===== config.mk =====
export PLATFORM = ihp-sg13g2
export DESIGN_NAME = a5_1_keystream_gen
export DESIGN_NICKNAME = d
export VERILOG_FILES = /design/src/rtl/a5_1_keystream_gen.sv
export SDC_FILE = /design/constraint.sdc
export NUM_CORES = 1
export LEC_CHECK = 0
export BUFFER_PORTS_ARGS = -buffer_cell sg13g2_buf_2
export CAP_MARGIN = 15
export CORE_ASPECT_RATIO = 1.5
export CORE_UTILIZATION = 63
export DETAILED_ROUTE_END_ITERATION = 10
export PLACE_DENSITY_LB_ADDON = 0.2
export SYNTH_ARGS = -nofsm -noshare
export SYNTH_HDL_FRONTEND = slang
export SYNTH_SLANG_ARGS = --single-unit

===== constraint.sdc =====
create_clock -name clk -period 3.2 [get_ports clk]
set_clock_uncertainty 0.15 [all_clocks]
set_input_delay 0.48 -clock clk [delete_from_list [all_inputs] [get_ports clk]]
set_output_delay 0.48 -clock clk [all_outputs]
set_load 0.02 [all_outputs]

===== src/rtl/a5_1_keystream_gen.sv =====
// A5/1 keystream generator: three majority-clocked LFSRs plus the session sequencer
// (clear, key load, frame load, warm-up, handshaked keystream streaming).
module a5_1_keystream_gen #(
  parameter int unsigned WARMUP_CYCLES  = 100,
  parameter int unsigned KEYSTREAM_BITS = 228
) (
  input  logic        clk,
  input  logic        reset_n,
  input  logic        start,
  input  logic        abort,
  input  logic [63:0] key,
  input  logic [21:0] frame,
  output logic        ks_bit,
  output logic        ks_valid,
  input  logic        ks_ready,
  output logic        busy,
  output logic        done
);

  localparam int unsigned MAX_KW  = (WARMUP_CYCLES + 1 > 64) ? WARMUP_CYCLES + 1 : 64;
  localparam int unsigned CNT_MAX = (KEYSTREAM_BITS > MAX_KW) ? KEYSTREAM_BITS : MAX_KW;
  localparam int unsigned CNT_W   = $clog2(CNT_MAX + 1);

  localparam logic [CNT_W-1:0] CNT_ONE    = CNT_W'(1);
  localparam logic [CNT_W-1:0] KEY_LAST   = CNT_W'(63);
  localparam logic [CNT_W-1:0] FRAME_LAST = CNT_W'(21);
  localparam logic [CNT_W-1:0] WARM_LAST  = CNT_W'(WARMUP_CYCLES);
  localparam logic [CNT_W-1:0] KS_LAST    = CNT_W'(KEYSTREAM_BITS - 1);

  typedef enum logic [2:0] {
    S_IDLE,
    S_CLEAR,
    S_KEY,
    S_FRAME,
    S_WARMUP,
    S_STREAM
  } state_t;

  state_t            state, state_next;
  logic [CNT_W-1:0]  cnt, cnt_next;
  logic [18:0]       r1, r1_next;
  logic [21:0]       r2, r2_next;
  logic [22:0]       r3, r3_next;
  logic [63:0]       key_sr, key_next;
  logic [21:0]       frame_sr, frame_next;
  logic              done_q, done_next;

  logic              fb1, fb2, fb3;
  logic              maj;
  logic              clk1, clk2, clk3;
  logic [18:0]       r1_shift;
  logic [21:0]       r2_shift;
  logic [22:0]       r3_shift;

  assign fb1 = r1[13] ^ r1[16] ^ r1[17] ^ r1[18];
  assign fb2 = r2[20] ^ r2[21];
  assign fb3 = r3[7] ^ r3[20] ^ r3[21] ^ r3[22];

  assign r1_shift = {r1[17:0], fb1};
  assign r2_shift = {r2[20:0], fb2};
  assign r3_shift = {r3[21:0], fb3};

  // Registers whose clocking bit agrees with the majority step; at least two always do.
  assign maj  = (r1[8] & r2[10]) | (r1[8] & r3[10]) | (r2[10] & r3[10]);
  assign clk1 = (r1[8]  == maj);
  assign clk2 = (r2[10] == maj);
  assign clk3 = (r3[10] == maj);

  always_comb begin
    state_next = state;
    cnt_next   = cnt;
    r1_next    = r1;
    r2_next    = r2;
    r3_next    = r3;
    key_next   = key_sr;
    frame_next = frame_sr;
    done_next  = 1'b0;

    case (state)
      S_IDLE: begin
        if (start) begin
          state_next = S_CLEAR;
          key_next   = key;
          frame_next = frame;
          cnt_next   = '0;
        end
      end

      S_CLEAR: begin
        r1_next    = '0;
        r2_next    = '0;
        r3_next    = '0;
        cnt_next   = '0;
        state_next = S_KEY;
      end

      S_KEY: begin
        r1_next  = r1_shift ^ {{18{1'b0}}, key_sr[0]};
        r2_next  = r2_shift ^ {{21{1'b0}}, key_sr[0]};
        r3_next  = r3_shift ^ {{22{1'b0}}, key_sr[0]};
        key_next = {1'b0, key_sr[63:1]};
        if (cnt == KEY_LAST) begin
          cnt_next   = '0;
          state_next = S_FRAME;
        end else begin
          cnt_next = cnt + CNT_ONE;
        end
      end

      S_FRAME: begin
        r1_next    = r1_shift ^ {{18{1'b0}}, frame_sr[0]};
        r2_next    = r2_shift ^ {{21{1'b0}}, frame_sr[0]};
        r3_next    = r3_shift ^ {{22{1'b0}}, frame_sr[0]};
        frame_next = {1'b0, frame_sr[21:1]};
        if (cnt == FRAME_LAST) begin
          cnt_next   = '0;
          state_next = S_WARMUP;
        end else begin
          cnt_next = cnt + CNT_ONE;
        end
      end

      S_WARMUP: begin
        r1_next = clk1 ? r1_shift : r1;
        r2_next = clk2 ? r2_shift : r2;
        r3_next = clk3 ? r3_shift : r3;
        if (cnt == WARM_LAST) begin
          cnt_next   = '0;
          state_next = S_STREAM;
        end else begin
          cnt_next = cnt + CNT_ONE;
        end
      end

      S_STREAM: begin
        if (ks_ready) begin
          r1_next = clk1 ? r1_shift : r1;
          r2_next = clk2 ? r2_shift : r2;
          r3_next = clk3 ? r3_shift : r3;
          if (cnt == KS_LAST) begin
            cnt_next   = '0;
            state_next = S_IDLE;
            done_next  = 1'b1;
          end else begin
            cnt_next = cnt + CNT_ONE;
          end
        end
      end

      default: begin
        state_next = S_IDLE;
        cnt_next   = '0;
      end
    endcase

    // Abort overrides everything, including a start or a final handshake in the same cycle.
    if (abort) begin
      state_next = S_IDLE;
      cnt_next   = '0;
      r1_next    = r1;
      r2_next    = r2;
      r3_next    = r3;
      key_next   = key_sr;
      frame_next = frame_sr;
      done_next  = 1'b0;
    end
  end

  always_ff @(posedge clk or negedge reset_n) begin
    if (!reset_n) begin
      state    <= S_IDLE;
      cnt      <= '0;
      r1       <= '0;
      r2       <= '0;
      r3       <= '0;
      key_sr   <= '0;
      frame_sr <= '0;
      done_q   <= 1'b0;
    end else begin
      state    <= state_next;
      cnt      <= cnt_next;
      r1       <= r1_next;
      r2       <= r2_next;
      r3       <= r3_next;
      key_sr   <= key_next;
      frame_sr <= frame_next;
      done_q   <= done_next;
    end
  end

  assign ks_valid = (state == S_STREAM);
  assign busy     = (state != S_IDLE);
  assign done     = done_q;
  assign ks_bit   = ks_valid & (r1[18] ^ r2[21] ^ r3[22]);

endmodule


Word level (Yosys, flattened, before mapping):

Index checks and enable logic that the tools add are counted.

* flip-flop bits (word level): 162
* output and inout bits: 4

* add/sub/neg operators: 1
* equal/unequal tests: 20
* muxes and demuxes: 33
* bitwise logic cells: 22
* reductions and logical operators: 10

Operators by type and width (count)
* $pmux 64 s2: 1
* $pmux 23 s5: 1
* $pmux 22 s5: 1
* $pmux 19 s5: 1
* $mux 22: 3
* $mux 64: 1
* $mux 8: 7
* $mux 23: 2
* $xor 23x1->23: 2
* $pmux 22 s2: 1
* $xor 22x1->22: 2
* $pmux 8 s5: 1
* $mux 19: 2
* $xor 19x1->19: 2
* $mux 3: 7
* $pmux 3 s6: 1
* $ne 3x3->1 const B: 4
* $reduce_and 3->1: 3
* $xor 1x1->1: 9
* $add 8x1->8 const B: 1
* $eq 8x5->1 const B: 1
* $eq 8x6->1 const B: 1
* $eq 8x7->1 const B: 1
* $eq 8x8->1 const B: 1
* other kinds (17): 30

Logic depth before layout (Yosys ltp):

Gate-level depths: netlist (run 1).

* depth in word-level cells: 7
* mapped depth: 8
* mapped depth without buffers: 5

Least setup slack after synthesis (run 1):

No wires, ideal clock.

* path kind: input to register
* from: input ks_ready
* to: register r1[6]
* arrival time: 1.183 ns
* required time: 2.922 ns
* slack: 1.739 ns
* cell stages on the path: 7
* path through: inv_1 > a21o_1 > a221oi_1 > buf_8 > buf_8 > nand3_1 > o21ai_1

* longest elaborated chain between the ends: 2

Ends and longest elaborated chain
* start: declaration: line 15 `input logic ks_ready,`
* $ne 2x1->1 (no source line)
* $reduce_and 3->1 (no source line)
* end signal: assignment: line 182 `r1 <= r1_next;`
* end: declaration: line 41 `logic [18:0] r1, r1_next;`

No other way between the ends.
A chain may end at the register's enable or synchronous reset.

Worst setup path in the final report (run 1):

* from: register state[0]
* to: register r2[4]

* longest elaborated chain between the ends: 3
* elaborated cells between the ends (all ways): 9

Ends and longest elaborated chain
* start: declaration: line 39 `state_t state, state_next;`
* start signal: assignment: line 180 `state <= state_next;`
* $eq 3x3->1 (tied with other cells): line 79 `case (state)`
* $reduce_bool 5->1 (no source line) / $ne 2x1->1 (equally long branches)
* $reduce_and 3->1 (no source line)
* end signal: assignment: line 183 `r2 <= r2_next;`
* end: declaration: line 42 `logic [21:0] r2, r2_next;`

Parallel ways exist; a longest one is shown, timed or not.

==> flow_summary.ini, run 1 <==
[outcome]
run_status = complete, but fails checks
violations = fanout limit

[global_route]
grt_antenna_before_repair = 0
gr-total-overflow = 0
grt_first_pass_wirelength_microns = 39500
grt_usage_pct = 9.38
grt_start_max_net_pins = 17
grt_pass1_vias = 6167

[setup_path]
path_class = flop to flop
cpMostUsedCell = buf_1
critPathMaxFanout = 8
endpoint_kind = flop
critPathLaunch = state[0]$_DFFE_PN0P_
arrival_ps = 2050
slowest_stage = a221oi_1
crit_chain = buf_1, or2_2, o21ai_1, a221oi_1, buf_1, buf_2, buf_1, nand3_1, o21ai_1
critical-path-top-delay-family = buffers and inverters
max_stage_delay_ps = 330
critPathBufInv = 4
worst_setup_path_start_kind = flop
required_ps = 3280
regToRegStartpoint = state[0]$_DFFE_PN0P_

[layout]
nNetsFinal = 1036
area.growth.synth_to_final_pct = 14.6
drive_gt1_share_pct = 16.1
nFillCells = 953
stdcell_area_sq_um = 17000
postLayoutCoreUtil_pct = 73.4
antenna_cells = 0

[placed_design]
place_area_sq_um = 15400
place_hpwl_microns = 18400
gp_congestion = 0.526
numPortBuffers = 94

[synthesis]
netlist_area_sq_um = 14800
ys_seq_area_share_pct = 53.6
yosysMostFrequentCell = dfrbpq_1
synth_ff_type = dfrbpq_1
ys_types = 35
synthesis.nets = 860
ys_ff_latch = 162
post-synth-top-area-fraction_pct = 53.6
postSynthCellCount = 769
synth_warnings = 1
yosys-top-cells-area = dfrbpq_1 54%, mux2_1 16%, o21ai_1 4.6%
synth_common_cells = 162 x dfrbpq_1, 127 x mux2_1, 75 x o21ai_1
synth_largest_area_cell = dfrbpq_1
syn_avg_cell_area_sq_um = 19.3

[floorplan]
tapCellCount = 0
coreArea_sq_um = 23100
initial_core_util_pct = 64.1
io_pins = 95
die_h_microns = 223
die_area_sq_um = 35700
rows = 49
die_w_microns = 160

[sta]
finalHoldViolCount = 0
holdWs_ps = 127
post-route-min-period_ps = 1960
rsz0062_at_grt = no
relSlewSlack_pct = 81.5
tns_ps = 0
finalCritPeriodShare_pct = 61.3
worst_pin_slew_ps = 464
finalSetupViolCount = 0
drv_slew = 0
clock.fmax_ghz = 0.510
drv_fanout = 1

[clock_network]
cts-root-buf = buf_8
clk_pin_slew_ps = 30
cts_resized = 0
cts_setup_buffers = 0
h-tree-depth = 5
clock_path_buffers = 3
clock-sinks = 162
postCtsHoldBufs = 0
cts_made_buffers = 49
clock_latency_ps = 370
tritoncts = done

[drt]
vias = 5913
wirelength_microns = 24400
drt_pre_antenna_iters = 4
drc = 0
drt-vias-per-instance = 6.26
drt_iter0_drc = 332
ant_nets = 0
wl_per_cell_microns = 25.9

[min_path]
hp-start = frame[21]
hold_path_class = input port to flop

[pwr]
leakagePower_uw = 0.516
finalPower_uw = 6870
peakVddDrop_mv = 5.80
powerDensity_nw_per_um2 = 405

[job]
drv_cap = 0
[power breakdown]
| group | internal, uW | total (uW) | switching [uW] |
|---|---|---|---|
| sequential | 3500 | 3690 | 193 |
| clock | 1480 | 2140 | 656 |
| combinational | 548 | 1030 | 484 |
[registers in the layout (all words and copies together), names as in the netlist]
name      count
r2           22
r1           19
done          1
r3           23
state         3
frame_sr     22
cnt           8
key_sr       64
[cell usage in the layout (no fill, tap or decap), types with 2 or more instances in the layout]
| cell | Yosys | layout |
|---|---|---|
| dfrbpq_1 | 162 | 162 |
| buf_2 | 23 | 96 |
| nor4_1 | 3 | 3 |
| xnor2_1 | 9 | 9 |
| nor2b_1 | 7 | 7 |
| nor2_1 | 33 | 33 |
| inv_1 | 67 | 69 |
| nand3b_1 | 5 | 5 |
| nand2b_1 | 12 | 12 |
| nand4_1 | 4 | 4 |
| buf_8 | 15 | 33 |
| a21oi_1 | 59 | 59 |
| or2_1 | 4 | 4 |
| o21ai_1 | 75 | 75 |
| nor2_2 | 2 | 2 |
| a221oi_1 | 5 | 5 |
| and2_1 | 22 | 22 |
| mux2_1 | 127 | 127 |
| nor3_1 | 2 | 2 |
| a21o_1 | 6 | 6 |
| xor2_1 | 3 | 3 |
| buf_16 | 0 | 16 |
| nand2_1 | 15 | 15 |
| buf_1 | 4 | 92 |
| or4_1 | 2 | 2 |
| and3_1 | 4 | 4 |
| nand3_1 | 70 | 70 |
[metal layers]
metal   share of wire [%]  track usage (%)  routed length, microns
Metal5                  0                0                       0
Metal2                 57             26.2                   14000
Metal3                 40             12.9                    9820
Metal4                2.4            0.181                     586
[worst min-delay path: stages]
cell,delay (ps)
buf_2,60
nand3_1,30
o21ai_1,40
[final timing paths]
kind	endpoint	slack [ps]	cells past startpoint
max	r2[4]$_DFFE_PN0P_	1240	9
min	frame_sr[21]$_DFFE_PN0P_	130	3
max reg2reg	r2[4]$_DFFE_PN0P_	1240	9
min reg2reg	r1[16]$_DFFE_PN0P_	130	2
max in group asynchronous	key_sr[13]$_DFFE_PN0P_	1880	4
min in group asynchronous	frame_sr[13]$_DFFE_PN0P_	220	1
[cell type report]
class | instances | area, sq um | share of cell area (%)
flip-flops and latches | 162 | 7940 | 46.8
multi-input cells | 477 | 5610 | 33.1
repair buffers | 188 | 1540 | 9.07
clock buffers | 49 | 1500 | 8.87
inverters | 67 | 365 | 2.15
clock inverters | 2 | 10.9 | 0.0642
[cell families (layout without fill, tap and decap cells)]
| logic type | after synthesis | in the layout | share of synthesized area [%] |
|---|---|---|---|
| and+or+nand+nor | 191 | 191 | 11.8 |
| DFF | 162 | 162 | 53.6 |
| AOI/OAI and AO/OA | 147 | 147 | 9.39 |
| buffers and inverters | 130 | 306 | 8.52 |
| muxes | 127 | 127 | 15.6 |
| xor gates and xnor gates | 12 | 12 | 1.18 |
[metrics by stage]
stage                     setup slack [ps]  instances
after global placement                1130        894
final                                 1240        945
after CTS                             1280        945
after floorplan                       1740        769
after global routing                  1090        945
after detailed placement              1050        894
Note: power is estimated with default switching activity, not from simulation.
==> run 2, diff against run 1 <==
--- a/config.mk
+++ b/config.mk
@@ -5,10 +5,11 @@
 export SDC_FILE = /design/constraint.sdc
 export NUM_CORES = 1
 export LEC_CHECK = 0
+export ABC_AREA = 1
 export BUFFER_PORTS_ARGS = -buffer_cell sg13g2_buf_2
 export CAP_MARGIN = 15
 export CORE_ASPECT_RATIO = 1.5
-export CORE_UTILIZATION = 63
+export CORE_UTILIZATION = 53
 export DETAILED_ROUTE_END_ITERATION = 10
 export PLACE_DENSITY_LB_ADDON = 0.2
 export SYNTH_ARGS = -nofsm -noshare
==> constraint.sdc (replaced) <==
create_clock -name clk -period 1.6 [get_ports clk]
set_clock_uncertainty 0.15 [all_clocks]
set_input_delay 0.24 -clock clk [delete_from_list [all_inputs] [get_ports clk]]
set_output_delay 0.24 -clock clk [all_outputs]
set_load 0.02 [all_outputs]
==> flow_summary.ini, run 2 <==
[outcome]
run_status = complete, but fails checks
violations = fanout limit

[global_route]
grt_antenna_before_repair = 0
grt_first_pass_wirelength_microns = 43600
grt_start_max_net_pins = 17
grt_usage_pct = 9.23
gr-total-overflow = 0
grt_pass1_vias = 7174

[synthesis]
synth_largest_area_cell = dfrbpq_1
netlist_area_sq_um = 14500
synth_warnings = 1
synthesis.nets = 1072
synth_common_cells = 162 x dfrbpq_1, 158 x o21ai_1, 157 x inv_1
ys_seq_area_share_pct = 54.9
yosys-top-cells-area = dfrbpq_1 55%, o21ai_1 9.9%, nand2_1 6.5%
postSynthCellCount = 981
ys_ff_latch = 162
post-synth-top-area-fraction_pct = 54.9
synth_ff_type = dfrbpq_1
ys_types = 26
syn_avg_cell_area_sq_um = 14.7
yosysMostFrequentCell = dfrbpq_1

[layout]
nNetsFinal = 1388
stdcell_count = 1297
antenna_cells = 0
drive_gt1_share_pct = 15.6
largest_register_ffs = 64
final_common_cell = dfrbpq_1
most-common-layout-cells = 160 x dfrbpq_1, 159 x inv_1, 158 x o21ai_1
top_register = key_sr
area.growth.synth_to_final_pct = 31.4
top_regs = key_sr x64, r3 x23

[min_path]
hold_depth = 5
hold_path_class = input port to flop

[clock_network]
clock_latency_ps = 370
cts-root-buf = buf_8
tritoncts = done
clock-sinks = 162
h-tree-depth = 5
clk_pin_slew_ps = 30
clock_path_buffers = 3
cts_made_buffers = 49

[sta]
post-route-min-period_ps = 1480
drv_slew = 0
clock.fmax_ghz = 0.677
drv_fanout = 1
relSlewSlack_pct = 90.2
finalHoldViolCount = 0
finalCritPeriodShare_pct = 92.3
rsz0062_at_grt = no
holdWs_ps = 25.2
worst_pin_slew_ps = 247
finalSetupViolCount = 0

[drt]
drc = 0
drt_iter0_drc = 384
drt-vias-per-instance = 5.53
ant_nets = 0
vias = 7172
wl_per_cell_microns = 20.3
drt_pre_antenna_iters = 5
wirelength_microns = 26400

[floorplan]
die_w_microns = 170
initial_core_util_pct = 53.7
coreArea_sq_um = 26900
die_h_microns = 237
die_area_sq_um = 40300
rows = 53
tapCellCount = 0
io_pins = 95

[placed_design]
dp_cells = 1161
numPortBuffers = 94
gp_congestion = 0.541
place_hpwl_microns = 18600

[setup_path]
max_stage_delay_ps = 230
arrival_ps = 1560
crit_chain = inv_8, nor2_2, nand2_2, nor2_1, nor3_2, nand2_1, nor2_1, buf_1, nand2_1, o21ai_1
critPathBufInv = 2
crit_cells = 10
slowest_stage = dfrbpq_2
required_ps = 1680
critical-path-top-delay-family = simple AND/OR/NAND/NOR gates
r2r_cells = 10
path_class = flop to flop
endpoint_kind = flop
worst_setup_path_start_kind = flop
critPathMaxFanout = 8

[pwr]
peakVddDrop_mv = 12.6
leakagePower_uw = 0.647
powerDensity_nw_per_um2 = 797

[job]
drv_cap = 0
## run 2: layer usage
layer	GRT usage (%)	wire length [microns]	vias to the layer above
Metal1	-	-	3891
Metal2	25.0	14800	3164
Metal3	13.1	10900	117
Metal4	0.170	624	0
Metal5	0	0	-
## run 2: final cells by class
| type | instances | area, sq um |
|---|---|---|
| clock buffers | 49 | 1500 |
| clock inverters | 2 | 10.9 |
| fillers | 1225 | 7920 |
| inverters | 160 | 891 |
| multi-input cells | 601 | 5130 |
| flip-flops and latches | 162 | 7940 |
| repair buffers | 323 | 3530 |
## run 2: cell families after synthesis
kind of cell | Yosys count | synth area share, %
XOR/XNOR | 11 | 1.10
buffers and inverters | 218 | 9.67
flip-flops | 162 | 54.9
AND/OR/NAND/NOR | 334 | 18.3
AO/OA/AOI/OAI | 256 | 16.1
## run 2: worst paths after layout
| path | from | endpoint | slack (ps) |
|---|---|---|---|
| max | state[2]$_DFFE_PN0P_ | r1[6]$_DFFE_PN0P_ | 120 |
| min | key[61] | key_sr[61]$_DFFE_PN0P_ | 30 |
| max reg2reg | state[2]$_DFFE_PN0P_ | r1[6]$_DFFE_PN0P_ | 120 |
| min reg2reg | r2[19]$_DFFE_PN0P_ | r2[20]$_DFFE_PN0P_ | 130 |
| max in group asynchronous | reset_n | r2[9]$_DFFE_PN0P_ | 800 |
| min in group asynchronous | reset_n | key_sr[51]$_DFFE_PN0P_ | 120 |
## run 2: timing repair
item                                   4_1_cts  5_1_grt
pin swaps                                    0        1
setup buffers                                0        1
gates cloned                                 0        0
hold buffers                                84        0
endpoints found under the hold margin       85        0
resized for setup                            1        8
setup endpoints to repair                    9       41
## run 2: where the power goes
part	internal [uW]	switching, uW	total (uW)
sequential	7090	202	7290
combinational	1400	2180	3590
clock	2960	1300	4270
## run 2: per-stage QoR
step	setup TNS, ps	util [%]	worst slack [ps]	total power, uW	instance area (sq um)
5_1_grt	0	70.6	7.27	15900	19000
3_3_place_gp	0	59.7	159	10600	16100
3_5_place_dp	-9.24	59.7	-5.71	10700	16100
6_report	0	70.6	123	15100	19000
4_1_cts	0	70.5	7.62	15100	19000
2_1_floorplan	0	-	296	9590	14500
## run 2: tightest hold or removal path, stage by stage
cell	delay, ps
buf_2	60
nor2_1	40
a21oi_1	50
nand2_1	50
o21ai_1	40
==> run 3, diff against run 2 <==
--- a/config.mk
+++ b/config.mk
@@ -5,11 +5,10 @@
 export SDC_FILE = /design/constraint.sdc
 export NUM_CORES = 1
 export LEC_CHECK = 0
-export ABC_AREA = 1
 export BUFFER_PORTS_ARGS = -buffer_cell sg13g2_buf_2
 export CAP_MARGIN = 15
 export CORE_ASPECT_RATIO = 1.5
-export CORE_UTILIZATION = 53
+export CORE_UTILIZATION = 40
 export DETAILED_ROUTE_END_ITERATION = 10
 export PLACE_DENSITY_LB_ADDON = 0.2
 export SYNTH_ARGS = -nofsm -noshare
==> flow_summary.ini, run 3 (synthesized netlist as in run 1, its figures left out) <==
[sta]
rsz0062_at_grt = yes
finalHoldViolCount = 0
finalSetupViolCount = 0
post-route-min-period_ps = 1480
drv_fanout = 1
finalCritPeriodShare_pct = 92.4
fin_ws_ps = 122
relSlewSlack_pct = 88.9
worst_pin_slew_ps = 279
drv_slew = 0
clock.fmax_ghz = 0.677
tns_ps = 0

[setup_path]
arrival_ps = 1090
worst_setup_path_start_kind = flop
critPathMaxFanout = 6
required_ps = 1210
endpoint_kind = output pin
slowest_stage = dfrbpq_1
crit_chain = buf_1, nor2_1, nand2b_1, buf_2
max_stage_delay_ps = 230
path_class = flop to output pin

[outcome]
run_status = complete, but fails checks
violations = fanout limit

[drt]
drc = 0
drt-vias-per-instance = 5.84
wl_per_cell_microns = 24.6
drt_iter0_drc = 259
wirelength_microns = 25900
ant_nets = 0
vias = 6148
drt_pre_antenna_iters = 4

[global_route]
grt_first_pass_wirelength_microns = 42300
grt_start_max_net_pins = 17
grt_usage_pct = 6.92
gr-total-overflow = 0
grt_antenna_before_repair = 0
grt_pass1_vias = 6724

[clock_network]
clock_latency_ps = 370
h-tree-depth = 5
clk_pin_slew_ps = 30
cts-root-buf = buf_8
clock-sinks = 162
cts_made_buffers = 49
tritoncts = done
clock_path_buffers = 3

[layout]
top_register = key_sr
nNetsFinal = 1143
final_common_cell = dfrbpq_1
top_regs = key_sr x64, r3 x23
most-common-layout-cells = 162 x dfrbpq_1, 127 x mux2_1, 120 x buf_2
postLayoutCoreUtil_pct = 51.5
drive_gt1_share_pct = 17.8
nFillCells = 1953
stdcell_count = 1052
largest_register_ffs = 64
area.growth.synth_to_final_pct = 25.6
antenna_cells = 0

[job]
drv_cap = 0

[floorplan]
io_pins = 95
die_area_sq_um = 52000
tapCellCount = 0
die_h_microns = 271
initial_core_util_pct = 41.0
coreArea_sq_um = 36100
rows = 61
die_w_microns = 192

[placed_design]
gp_congestion = 0.503
place_hpwl_microns = 19400
numPortBuffers = 94
dp_cells = 926
pre_cts_ws_ps = -24.2

[pwr]
peakVddDrop_mv = 8.76
finalPower_uw = 14000
leakagePower_uw = 1.24
powerDensity_nw_per_um2 = 750

[min_path]
hold_path_class = input port to flop
run 3: path summary, 6_finish.rpt:
| kind | slack, ps | from | cells after the start | to |
|---|---|---|---|---|
| worst min-delay path | 20 | key[52] | 3 | key_sr[52]$_DFFE_PN0P_ |
| worst min register to register | 130 | r1[12]$_DFFE_PN0P_ | 2 | r1[13]$_DFFE_PN0P_ |
| worst max-delay path | 120 | state[0]$_DFFE_PN0P_ | 4 | busy |
| worst max register to register | 160 | state[0]$_DFFE_PN0P_ | 6 | r2[0]$_DFFE_PN0P_ |
| max in group asynchronous | 350 | reset_n | 6 | r3[19]$_DFFE_PN0P_ |
| min in group asynchronous | 330 | reset_n | 2 | r1[6]$_DFFE_PN0P_ |
run 3: layout make-up:
| type | count | area, sq um | area share (%) |
|---|---|---|---|
| sequential | 162 | 7940 | 42.7 |
| inverter | 67 | 365 | 1.96 |
| clock inverter | 2 | 10.9 | 0.0585 |
| clock buffer | 49 | 1500 | 8.09 |
| multi-input combinational | 477 | 5610 | 30.2 |
| timing repair buffer | 295 | 3170 | 17.0 |
run 3: power breakdown:
group	switching (uW)	total (uW)	internal, uW
registers	352	7350	7000
logic	985	2300	1320
clock network	1330	4300	2970
run 3: critical path, delay by kind of cell (launching register included):
kind                   cells  cell delay, ps
buffers and inverters      2             270
flip-flops                 1             230
AND/OR/NAND/NOR            2             230
run 3: what timing repair did:
item,4_1_cts,5_1_grt
setup buffers,0,2
pin swaps,1,1
setup endpoints to repair,3,12
hold buffers,71,2
hold endpoints to repair,71,2
gates resized for setup,2,2
run 3: routing by layer:
metal   track usage [%]  wire length, microns  vias up
Metal1                -                     -     3337
Metal2             17.9                 14300     2728
Metal3             10.5                 10900       83
Metal4                0                   665        0
Metal5                0                     0        -
run 3: metrics by stage:
step	area (sq um)	hold slack, ps
finish	18600	17.4
global route	18600	1.85
CTS	18500	0.730
detailed placement	15900	125
global placement	15900	124
floorplan	14800	116
